**src/rtl/div_unit.sv**
```systemverilog
// div_unit: radix-2 restoring RV32M DIV/DIVU/REM/REMU divider, one quotient bit per clock
module div_unit #(
  parameter int DATA_WIDTH     = 32,
  parameter int REG_ADDR_WIDTH = 5
) (
  input  logic                      clk,
  input  logic                      rst,
  input  logic                      start_i,
  input  logic [1:0]                op_i,
  input  logic [DATA_WIDTH-1:0]     dividend_i,
  input  logic [DATA_WIDTH-1:0]     divisor_i,
  input  logic [REG_ADDR_WIDTH-1:0] rd_addr_i,
  input  logic                      flush_i,
  output logic                      busy_o,
  output logic                      valid_o,
  output logic [DATA_WIDTH-1:0]     result_o,
  output logic [REG_ADDR_WIDTH-1:0] rd_addr_o
);
  localparam int CW = $clog2(DATA_WIDTH);
  typedef enum logic [1:0] {IDLE, CALC, FIX, DONE} state_t;
  state_t r_state, w_next;
  logic [CW-1:0] r_cnt;
  logic [DATA_WIDTH-1:0] r_rem, r_quot, r_div;
  logic r_neg_q, r_neg_r, r_is_rem;
  logic [REG_ADDR_WIDTH-1:0] r_tag;
  logic w_accept, w_signed, w_zero, w_ovf, w_special;
  logic [DATA_WIDTH-1:0] w_abs_a, w_abs_b, w_special_res, w_res;
  logic [DATA_WIDTH:0] w_shift, w_diff;
  assign busy_o = r_state == CALC || r_state == FIX;
  assign valid_o = r_state == DONE;
  assign w_accept = start_i && !busy_o && !flush_i;
  assign w_signed = !op_i[0];
  assign w_abs_a = (w_signed && dividend_i[DATA_WIDTH-1]) ? -dividend_i : dividend_i;
  assign w_abs_b = (w_signed && divisor_i[DATA_WIDTH-1]) ? -divisor_i : divisor_i;
  assign w_zero = divisor_i == '0;
  assign w_ovf = w_signed && dividend_i == {1'b1, {(DATA_WIDTH-1){1'b0}}} && &divisor_i;
  assign w_special = w_zero || w_ovf;
  assign w_special_res = w_zero ? (op_i[1] ? dividend_i : '1) : (op_i[1] ? '0 : dividend_i);
  assign w_shift = {r_rem, r_quot[DATA_WIDTH-1]};
  assign w_diff = w_shift - {1'b0, r_div};
  assign w_res = r_is_rem ? (r_neg_r ? -r_rem : r_rem) : (r_neg_q ? -r_quot : r_quot);
  always_comb begin
    w_next = flush_i ? IDLE :
             w_accept ? (w_special ? DONE : CALC) :
             r_state == CALC ? (&r_cnt ? FIX : CALC) :
             r_state == FIX ? DONE : IDLE;
  end
  always_ff @(posedge clk) begin
    if (rst) r_state <= IDLE;
    else r_state <= w_next;
  end
  always_ff @(posedge clk) begin
    if (rst) begin
      r_cnt <= '0;
      r_rem <= '0;
      r_quot <= '0;
      r_div <= '0;
      r_neg_q <= 1'b0;
      r_neg_r <= 1'b0;
      r_is_rem <= 1'b0;
      r_tag <= '0;
      result_o <= '0;
      rd_addr_o <= '0;
    end else if (w_accept) begin
      r_cnt <= '0;
      r_rem <= '0;
      r_quot <= w_abs_a;
      r_div <= w_abs_b;
      r_neg_q <= w_signed && (dividend_i[DATA_WIDTH-1] ^ divisor_i[DATA_WIDTH-1]);
      r_neg_r <= w_signed && dividend_i[DATA_WIDTH-1];
      r_is_rem <= op_i[1];
      r_tag <= rd_addr_i;
      if (w_special) begin
        result_o <= w_special_res;
        rd_addr_o <= rd_addr_i;
      end
    end else if (r_state == CALC) begin
      r_cnt <= r_cnt + 1'b1;
      r_rem <= w_diff[DATA_WIDTH] ? w_shift[DATA_WIDTH-1:0] : w_diff[DATA_WIDTH-1:0];
      r_quot <= {r_quot[DATA_WIDTH-2:0], !w_diff[DATA_WIDTH]};
    end else if (r_state == FIX && !flush_i) begin
      result_o <= w_res;
      rd_addr_o <= r_tag;
    end
  end
endmodule

```
**config.mk**
```make
export PLATFORM = asap7
export DESIGN_NAME = div_unit
export DESIGN_NICKNAME = d
export VERILOG_FILES = /design/src/rtl/div_unit.sv
export SDC_FILE = /design/constraint.sdc
export NUM_CORES = 1
export LEC_CHECK = 0
export ABC_AREA = 1
export BUFFER_PORTS_ARGS = -buffer_cell BUFx2_ASAP7_75t_R
export CORE_ASPECT_RATIO = 0.6
export CORE_UTILIZATION = 40
export CORNER = BC
export CTS_BUF_LIST = BUFx4_ASAP7_75t_R
export CTS_CLUSTER_DIAMETER = 50
export DETAILED_ROUTE_END_ITERATION = 10
export GPL_ROUTABILITY_DRIVEN = 1
export HOLD_SLACK_MARGIN = 6.0
export PLACE_DENSITY = 0.62
export SYNTH_ARGS = -nofsm -noshare
export SYNTH_HDL_FRONTEND = slang
export SYNTH_SLANG_ARGS = --single-unit
```
**constraint.sdc**
```tcl
# times in ps, capacitances in fF
create_clock -name clk -period 390 [get_ports clk]
set_clock_uncertainty 10 [all_clocks]
set_input_delay 78 -clock clk [delete_from_list [all_inputs] [get_ports clk]]
set_output_delay 78 -clock clk [all_outputs]
set_load 1 [all_outputs]
```
==> flow_summary.json, run 1 <==
{
  "hold_path.startpoint": "divisor_i[0]",
  "grt_usage_pct": 11.3,
  "cp_slowest_cell": "DFFHQNx1",
  "yosysWarnings": 1,
  "synth_cell_types": 43,
  "drtAntennaViolNets": 0,
  "finalWorstSetupSlack_ps": 34.9,
  "setup_violations": 0,
  "die_w_um": 33.5,
  "cts_buffer_depth": 2,
  "r2r_cells": 14,
  "grt_max_degree": 59,
  "power_density_mw_per_mm2": 7340,
  "rows": 69,
  "maxSlewHeadroom_pct": 38.7,
  "port_buffers": 113,
  "fmax_ghz": 2.82,
  "start_kind": "flip-flop",
  "ys_seq_area_share_pct": 18.2,
  "whs_path_depth": 2,
  "hold_viol": 0,
  "cp.arrival_ps": 392,
  "p_int_uw": 1060,
  "core_sq_um": 586,
  "drv_cap": 0,
  "nets": 2307,
  "hold_path_class": "input port to flip-flop",
  "pwr-share-seq_pct": 36.0,
  "routed_wl_um": 6600,
  "ctsResizeCount": 0,
  "rsz0062_at_grt": "no",
  "worstPathRequired_ps": 427,
  "cts_inserted_buffers": 17,
  "grt-busiest-layer": "M2",
  "cts-root-buf": "BUFx4",
  "area_growth_pct": 4.62,
  "post-cts-setup-buffers": 0,
  "die_area_sq_um": 699,
  "clk_pin_slew_ps": 21,
  "drt-pass1-iter-count": 6,
  "synth_nets": 2244,
  "gr-usage-m2_pct": 31.4,
  "overflow": 0,
  "irDropWorstVdd_mv": 3.01,
  "synth_ff_type": "DFFHQNx1",
  "gp_congestion": 0.624,
  "status": "completed",
  "drc_errors": 0,
  "period_needed_ps": 355,
  "diodes": 0,
  "routed-via-count": 19300,
  "synth.avg_cell_area_sq_um": 0.110,
  "grt_pass1_vias": 16700,
  "vias_per_cell": 7.97,
  "fin_tns_setup_ps": 0,
  "postSynth.asyncResetShare_pct": 0,
  "hpwl_um": 5370,
  "ios": 114,
  "synth_area_sq_um": 238,
  "drt_iter0_drc": 331,
  "m3_usage_pct": 17.5,
  "grtUsagem4_pct": 4.93,
  "comb_power_share_pct": 42.3,
  "fillerInstances": 2995,
  "dp_slack_ps": 28.4,
  "ctsHoldBuffers": 0,
  "path_max_fanout": 16,
  "p_switching_uw": 764,
  "timing_worst_slew_pin_value_ps": 196,
  "cp_common_cell": "NAND2x1",
  "r2r_start": "r_rem[27]",
  "htreeDepth": 4,
  "crit_start": "r_rem[27]",
  "clockPowerShare_pct": 21.7,
  "endpoint_kind": "flip-flop",
  "finalMaxSlewViolations": 0,
  "die_y_um": 20.9,
  "crit_chain": "INVx6, NAND2x2, NAND2x2, NOR2x2, NAND2x1, NOR2x1, NAND2x1, INVx1, OAI21x1, NAND3x2, NAND2x2, NAND2x1, NAND2x1, AOI21x1",
  "p_leak_uw": 0.165,
  "crit_path_max_incr_delay_ps": 71,
  "cts_tree": "done",
  "wl_per_cell_um": 2.73,
  "start_util_pct": 40.6,
  "clock_latency_ps": 62,
  "period_share_pct": 91.0,
  "switching_share_pct": 41.9,
  "worstSetupPathType": "flip-flop to flip-flop",
  "totalPowerFinal_uw": 1820,
  "netlist_instances": 2168,
  "synth-seq-cells": 148,
  "cts.sinks": 148,
  "layout-drive-gt1-share_pct": 23.0,
  "grt_pass1_wl_um": 9710
}
-- synth_stat cells (3+ instances only) --
cell type	count	area [sq um]
INVx1	280	12.2
NAND2x1	265	23.2
AOI21x1	259	30.2
NOR2x1	237	20.7
AO21x1	204	17.8
OAI21x1	182	21.2
DFFHQNx1	148	43.2
XOR2x2	101	16.2
BUFx2	87	6.34
OA21x2	85	8.68
AND2x2	62	5.42
AND3x1	61	5.34
NAND3x1	25	4.01
XNOR2x2	25	4.01
BUFx6f	18	2.62
NAND2x2	16	2.33
AND4x1	14	1.43
AOI22x1	14	2.04
BUFx3	12	1.05
NOR3x1	10	1.60
NOR2x2	8	1.17
OR2x2	8	0.700
OR4x1	7	0.714
OR3x1	5	0.437
AND5x1	3	0.350
AO22x1	3	0.394
BUFx4f	3	0.350
OAI22x1	3	0.437
-- area by class of cell --
cell class / instances / area, sq um / share of cell area [%]
Multi-Input combinational cell: 1612 / 171 / 68.8
Sequential cell: 148 / 43.2 / 17.4
Tap cell: 173 / 5.04 / 2.03
Clock buffer: 17 / 1.74 / 0.698
Clock inverter: 15 / 1.53 / 0.615
Inverter: 286 / 12.8 / 5.13
Timing Repair Buffer: 166 / 13.5 / 5.41
-- sequential cells by signal (all words and copies together), names as in the netlist --
register,flops
r_tag,5
r_neg_r,1
r_state,2
r_rem,32
r_is_rem,1
result_o,32
r_quot,32
r_neg_q,1
r_cnt,5
rd_addr_o,5
r_div,32
-- per-layer routing --
layer | vias to the layer above | wire length (um) | share of wire [%]
M7 | - | 0 | 0
M6 | 0 | 18 | 0.27
M5 | 4 | 103 | 1.6
M4 | 103 | 1030 | 16
M3 | 1417 | 2500 | 38
M2 | 10600 | 2940 | 45
M1 | 7179 | - | -
-- power groups by stage --
| stage | Clock (uW) | Combinational [uW] | Sequential (uW) |
|---|---|---|---|
| 2_1_floorplan | 0 | 646 | 671 |
| 3_3_place_gp | 0 | 760 | 679 |
| 3_5_place_dp | 0 | 765 | 680 |
| 4_1_cts | 391 | 767 | 657 |
| 5_1_grt | 411 | 802 | 660 |
| 6_report | 395 | 772 | 657 |
-- through the flow --
| step | util, % | hold slack [ps] | std cells | area (sq um) |
|---|---|---|---|---|
| 2_1_floorplan | - | 29.5 | 2168 | 238 |
| 3_3_place_gp | 41.9 | 30.8 | 2385 | 245 |
| 3_5_place_dp | 41.9 | 30.9 | 2385 | 245 |
| 4_1_cts | 42.5 | 20.3 | 2417 | 249 |
| 5_1_grt | 42.5 | 20.2 | 2417 | 249 |
| 6_report | 42.5 | 23.7 | 2417 | 249 |
-- cell families (layout without fill, tap and decap cells) --
kind of cell	Yosys count	after routing	synth area share (%)
fa+ha+maj	1	1	0.0859
buf+inv	408	484	9.90
xor+xnor	127	127	8.57
flops	148	148	18.2
compound gates	760	760	34.6
simple gates	724	724	28.7
-- worst max-delay path: cells and delay by family, from the launching register on --
kind | cells | cell delay [ps]
buffers and inverters | 2 | 25
AOI/OAI and AO/OA | 2 | 29
and+or+nand+nor | 10 | 191
DFF | 1 | 71
-- path summary, 6_finish.rpt --
kind                   end  slack [ps]
setup / recovery  r_rem[8]          35
hold / removal    r_div[0]          24
setup reg to reg  r_rem[8]          35
hold reg to reg   r_cnt[1]          32
-- cells in the final DEF (no fill, tap or decap), drive strengths merged, types with 5 or more instances in the layout --
cell type	Yosys	final
AND2	62	62
OA21	85	85
XOR2	102	102
NOR2	245	245
DFFHQN	148	148
BUF	122	183
OR2	8	8
INV	286	300
AO21	204	204
XNOR2	25	25
OR4	7	7
AOI21	259	259
AND4	15	15
OAI21	182	182
AND3	61	61
NAND2	281	281
OR3	5	5
AOI22	14	14
NOR3	10	10
NAND3	27	27
Power figures use the tool's default switching activity.
==> inputs of run 2 (changes only) <==
--- a/config.mk
+++ b/config.mk
@@ -8,14 +8,14 @@
 export ABC_AREA = 1
 export BUFFER_PORTS_ARGS = -buffer_cell BUFx2_ASAP7_75t_R
 export CORE_ASPECT_RATIO = 0.6
-export CORE_UTILIZATION = 40
+export CORE_UTILIZATION = 30
 export CORNER = BC
 export CTS_BUF_LIST = BUFx4_ASAP7_75t_R
 export CTS_CLUSTER_DIAMETER = 50
 export DETAILED_ROUTE_END_ITERATION = 10
 export GPL_ROUTABILITY_DRIVEN = 1
 export HOLD_SLACK_MARGIN = 6.0
-export PLACE_DENSITY = 0.62
+export PLACE_DENSITY = 0.5
 export SYNTH_ARGS = -nofsm -noshare
 export SYNTH_HDL_FRONTEND = slang
 export SYNTH_SLANG_ARGS = --single-unit
==> flow_summary.json, run 2 (synthesis gave the netlist of run 1 again) <==
{
  "ctsHoldBuffers": 0,
  "cp_slowest_cell": "DFFHQNx1",
  "maxSlewHeadroom_pct": -1.37,
  "worstSetupPathType": "flip-flop to flip-flop",
  "ios": 114,
  "area_growth_pct": 4.86,
  "totalPowerFinal_uw": 1820,
  "finalMaxSlewViolations": 11,
  "start_kind": "flip-flop",
  "period_needed_ps": 355,
  "hold_path_class": "input port to flip-flop",
  "cts_buffer_depth": 2,
  "overflow": 0,
  "drt_iter0_drc": 236,
  "die_y_um": 23.8,
  "cts_tree": "done",
  "port_buffers": 113,
  "worstPathRequired_ps": 429,
  "setup_violations": 0,
  "rsz0062_at_grt": "no",
  "ctsResizeCount": 0,
  "diodes": 0,
  "grt_usage_pct": 9.45,
  "post-cts-setup-buffers": 0,
  "core_sq_um": 784,
  "cp.arrival_ps": 394,
  "crit_chain": "INVx1, NOR2x1, FAx1, OAI21x1, AOI21x1, NAND2x1, AOI21x1, OAI21x1, NAND3x2, NAND2x2, AOI21x1, NAND2x1, AOI21x1",
  "endpoint_kind": "flip-flop",
  "grt_pass1_vias": 16400,
  "cts_inserted_buffers": 17,
  "cp_common_cell": "AOI21x1",
  "drtAntennaViolNets": 0,
  "routed-via-count": 19500,
  "irDropWorstVdd_mv": 2.39,
  "violations": "max-slew violations",
  "fin_tns_setup_ps": 0,
  "period_share_pct": 91.0,
  "drv_cap": 0,
  "start_util_pct": 30.3,
  "gp_congestion": 0.619,
  "final_common_cell": "INVx1",
  "clk_pin_slew_ps": 20,
  "cts.sinks": 148,
  "wl_per_cell_um": 2.99,
  "die_area_sq_um": 913,
  "cts-root-buf": "BUFx4",
  "layout-drive-gt1-share_pct": 23.1,
  "routed_wl_um": 7310,
  "rows": 80,
  "drc_errors": 0,
  "status": "finished, violations left",
  "final_cell_mix": "INVx1 (279), NAND2x1 (265), AOI21x1 (259)",
  "htreeDepth": 4,
  "power_density_mw_per_mm2": 7300,
  "crit_path_max_incr_delay_ps": 49,
  "path_max_fanout": 16,
  "hpwl_um": 5930,
  "clock_latency_ps": 65,
  "timing_worst_slew_pin_value_ps": 324,
  "fmax_ghz": 2.82,
  "grt_max_degree": 71,
  "p_leak_uw": 0.165,
  "nets": 2310,
  "drt-pass1-iter-count": 4,
  "die_w_um": 38.3,
  "grt_pass1_wl_um": 10400,
  "vias_per_cell": 7.96,
  "hold_viol": 0
}
[run 2: cell count changes in the layout (fill, tap and decap cells not counted), moves of 2 or more]
cell,change
BUFx3,+5
BUFx4,+3
BUFx6f,-2
INVx2,+5
INVx4,-4
INVx5,-2
[run 2: critical path: cells and delay by family, from the launching register on]
| kind | cells | cell delay [ps] |
|---|---|---|
| adder cells (fa/ha/maj) | 1 | 30 |
| buffers and inverters | 1 | 22 |
| AND/OR/NAND/NOR | 5 | 119 |
| flip-flops | 1 | 49 |
| AO/OA/AOI/OAI | 6 | 101 |
[run 2: power breakdown]
group          internal (uW)  switching (uW)  leakage [uW]  total [uW]
registers                618            40.5        0.0241         658
logic                    317             469         0.139         786
clock network            135             240       0.00206         376
[run 2: stage by stage]
| step | cell area, sq um | hold WS, ps | instances | util (%) | setup slack (ps) |
|---|---|---|---|---|---|
| final | 249 | 23.6 | 2448 | 31.8 | 35.0 |
| after global routing | 249 | 17.4 | 2448 | 31.8 | 23.4 |
| after CTS | 249 | 17.3 | 2448 | 31.8 | 42.3 |
| after detailed placement | 246 | 31.4 | 2416 | 31.4 | 14.8 |
| after global placement | 246 | 30.7 | 2416 | 31.4 | 19.5 |
| after floorplan | 238 | 29.5 | 2168 | - | 63.7 |
[run 2: worst paths after layout]
path                                    start   endpoint  slack, ps  cells after the start
worst max-delay path               r_quot[31]  r_rem[27]         35                     13
worst min-delay path            divisor_i[19]  r_div[19]         24                      3
worst max register to register     r_quot[31]  r_rem[27]         35                     13
worst min register to register       r_cnt[1]   r_cnt[1]         32                      1
[run 2: area by class of cell]
| class | instances | area [sq um] |
|---|---|---|
| fillers | 3827 | 535 |
| multi-input cells | 1612 | 171 |
| flip-flops and latches | 148 | 43.2 |
| repair buffers | 169 | 13.6 |
| inverters | 286 | 12.8 |
| well taps | 201 | 5.86 |
| clock buffers | 20 | 2.04 |
| clock inverters | 12 | 0.831 |
[run 2: routing by layer]
layer / global-route usage (%) / share of wire (%) / vias up / wire [um]
M7: 0 / 0 / - / 0
M6: 0 / 0.014 / 0 / 1
M5: 1.67 / 1.8 / 2 / 128
M4: 3.60 / 12 / 113 / 864
M3: 14.1 / 37 / 1258 / 2670
M2: 27.4 / 50 / 10900 / 3650
M1: - / - / 7185 / -
==> inputs of run 3 (changes only) <==
==> constraint.sdc (replaced) <==
# times in ps, capacitances in fF
create_clock -name clk -period 380 [get_ports clk]
set_clock_uncertainty 10 [all_clocks]
set_input_delay 76 -clock clk [delete_from_list [all_inputs] [get_ports clk]]
set_output_delay 76 -clock clk [all_outputs]
set_load 1 [all_outputs]
==> flow_summary.json, run 3 (synthesis gave the netlist of run 1 again) <==
{
  "fmax_ghz": 2.90,
  "rows": 80,
  "crit_start": "r_state[0]",
  "grt_usage_pct": 9.56,
  "fillerInstances": 3816,
  "post-cts-setup-buffers": 0,
  "cts-root-buf": "BUFx4",
  "vias_per_cell": 7.99,
  "finalInstanceArea_sq_um": 250,
  "cp_common_cell": "NOR2x1",
  "routed-via-count": 19600,
  "wl_per_cell_um": 2.99,
  "final_cell_mix": "INVx1 (279), NAND2x1 (265), AOI21x1 (259)",
  "grt_max_degree": 70,
  "cts.sinks": 148,
  "overflow": 0,
  "period_needed_ps": 345,
  "final_common_cell": "INVx1",
  "crit_chain": "INVx1, NOR2x1, NOR2x1, AND2x2, INVx3, AOI21x1, AOI21x1, INVx2, BUFx6f, AO21x1, NOR2x1",
  "drt-pass1-iter-count": 4,
  "ctsHoldBuffers": 0,
  "drv_cap": 0,
  "ctsResizeCount": 0,
  "hold_path_class": "input port to flip-flop",
  "period_share_pct": 90.7,
  "endpoint_kind": "flip-flop",
  "core_sq_um": 784,
  "gp_congestion": 0.606,
  "grt_pass1_vias": 16600,
  "htreeDepth": 4,
  "worstPathRequired_ps": 424,
  "power_density_mw_per_mm2": 7510,
  "cts_buffer_depth": 2,
  "start_kind": "flip-flop",
  "r2r_start": "r_state[0]",
  "hold_path.startpoint": "divisor_i[19]",
  "timing_worst_slew_pin_value_ps": 254,
  "layout-drive-gt1-share_pct": 23.1,
  "setup_violations": 0,
  "dp_cells": 2417,
  "cp.arrival_ps": 389,
  "ios": 114,
  "cts_tree": "done",
  "fin_tns_setup_ps": 0,
  "rsz0062_at_grt": "no",
  "p_leak_uw": 0.165,
  "cp_slowest_cell": "DFFHQNx1",
  "die_y_um": 23.8,
  "start_util_pct": 30.3,
  "path_max_fanout": 29,
  "finalMaxSlewViolations": 0,
  "status": "completed",
  "diodes": 0,
  "cp_num_buf_inv": 4,
  "clk_pin_slew_ps": 25,
  "maxSlewHeadroom_pct": 20.8,
  "worstSetupPathType": "flip-flop to flip-flop",
  "drc_errors": 0,
  "drtAntennaViolNets": 0,
  "irDropWorstVdd_mv": 2.47,
  "crit_path_max_incr_delay_ps": 48,
  "grt_pass1_wl_um": 10500,
  "fin_cells": 2449,
  "area_growth_pct": 4.97,
  "clock_latency_ps": 63,
  "die_area_sq_um": 913,
  "placed_area_sq_um": 247,
  "port_buffers": 113,
  "die_w_um": 38.3,
  "path_delay_family": "simple AND/OR/NAND/NOR gates",
  "routed_wl_um": 7330,
  "hold_viol": 0,
  "hpwl_um": 5940,
  "cts_inserted_buffers": 17,
  "nets": 2311,
  "drt_iter0_drc": 260
}
==> run 3: power breakdown <==
group / switching (uW) / internal, uW
combinational: 481 / 325
clock: 260 / 133
sequential: 41.3 / 633
total: 783 / 1090
==> run 3: cell type report <==
| cell class | count | area (sq um) | share of cell area, % |
|---|---|---|---|
| multi-input cells | 1612 | 171 | 68.5 |
| clock inverters | 14 | 1.08 | 0.432 |
| repair buffers | 170 | 13.8 | 5.53 |
| inverters | 286 | 12.8 | 5.11 |
| flip-flops and latches | 148 | 43.2 | 17.3 |
| clock buffers | 18 | 1.84 | 0.736 |
| well taps | 201 | 5.86 | 2.35 |
==> run 3: final timing paths <==
| kind | cells past startpoint | endpoint | slack, ps |
|---|---|---|---|
| max | 11 | result_o[6] | 35 |
| min | 3 | r_div[19] | 22 |
| max reg2reg | 11 | result_o[6] | 35 |
| min reg2reg | 1 | r_cnt[1] | 33 |
==> run 3: per-stage QoR <==
| step | total power [uW] | hold slack [ps] | setup slack, ps | util, % |
|---|---|---|---|---|
| 2_1_floorplan | 1350 | 29.5 | 55.7 | - |
| 3_3_place_gp | 1490 | 30.7 | 16.1 | 31.5 |
| 3_5_place_dp | 1500 | 31.9 | 13.3 | 31.5 |
| 4_1_cts | 1870 | 14.2 | 44.3 | 31.8 |
| 5_1_grt | 1930 | 15.1 | 28.1 | 31.8 |
| 6_report | 1870 | 21.5 | 35.4 | 31.8 |
==> run 3: metal layers <==
metal	GRT usage, %	vias up	routed length (um)
M1	-	7187	-
M2	27.6	11000	3620
M3	14.2	1305	2660
M4	3.88	113	919
M5	1.54	0	129
M6	0	0	0
M7	0	-	0
==> run 3: worst register-to-register path: cells and delay by family, from the launching register on <==
family / cells / stage delay [ps]
AOI/OAI and AO/OA: 3 / 109
and+or+nand+nor: 4 / 90
buffers and inverters: 4 / 79
DFF: 1 / 48
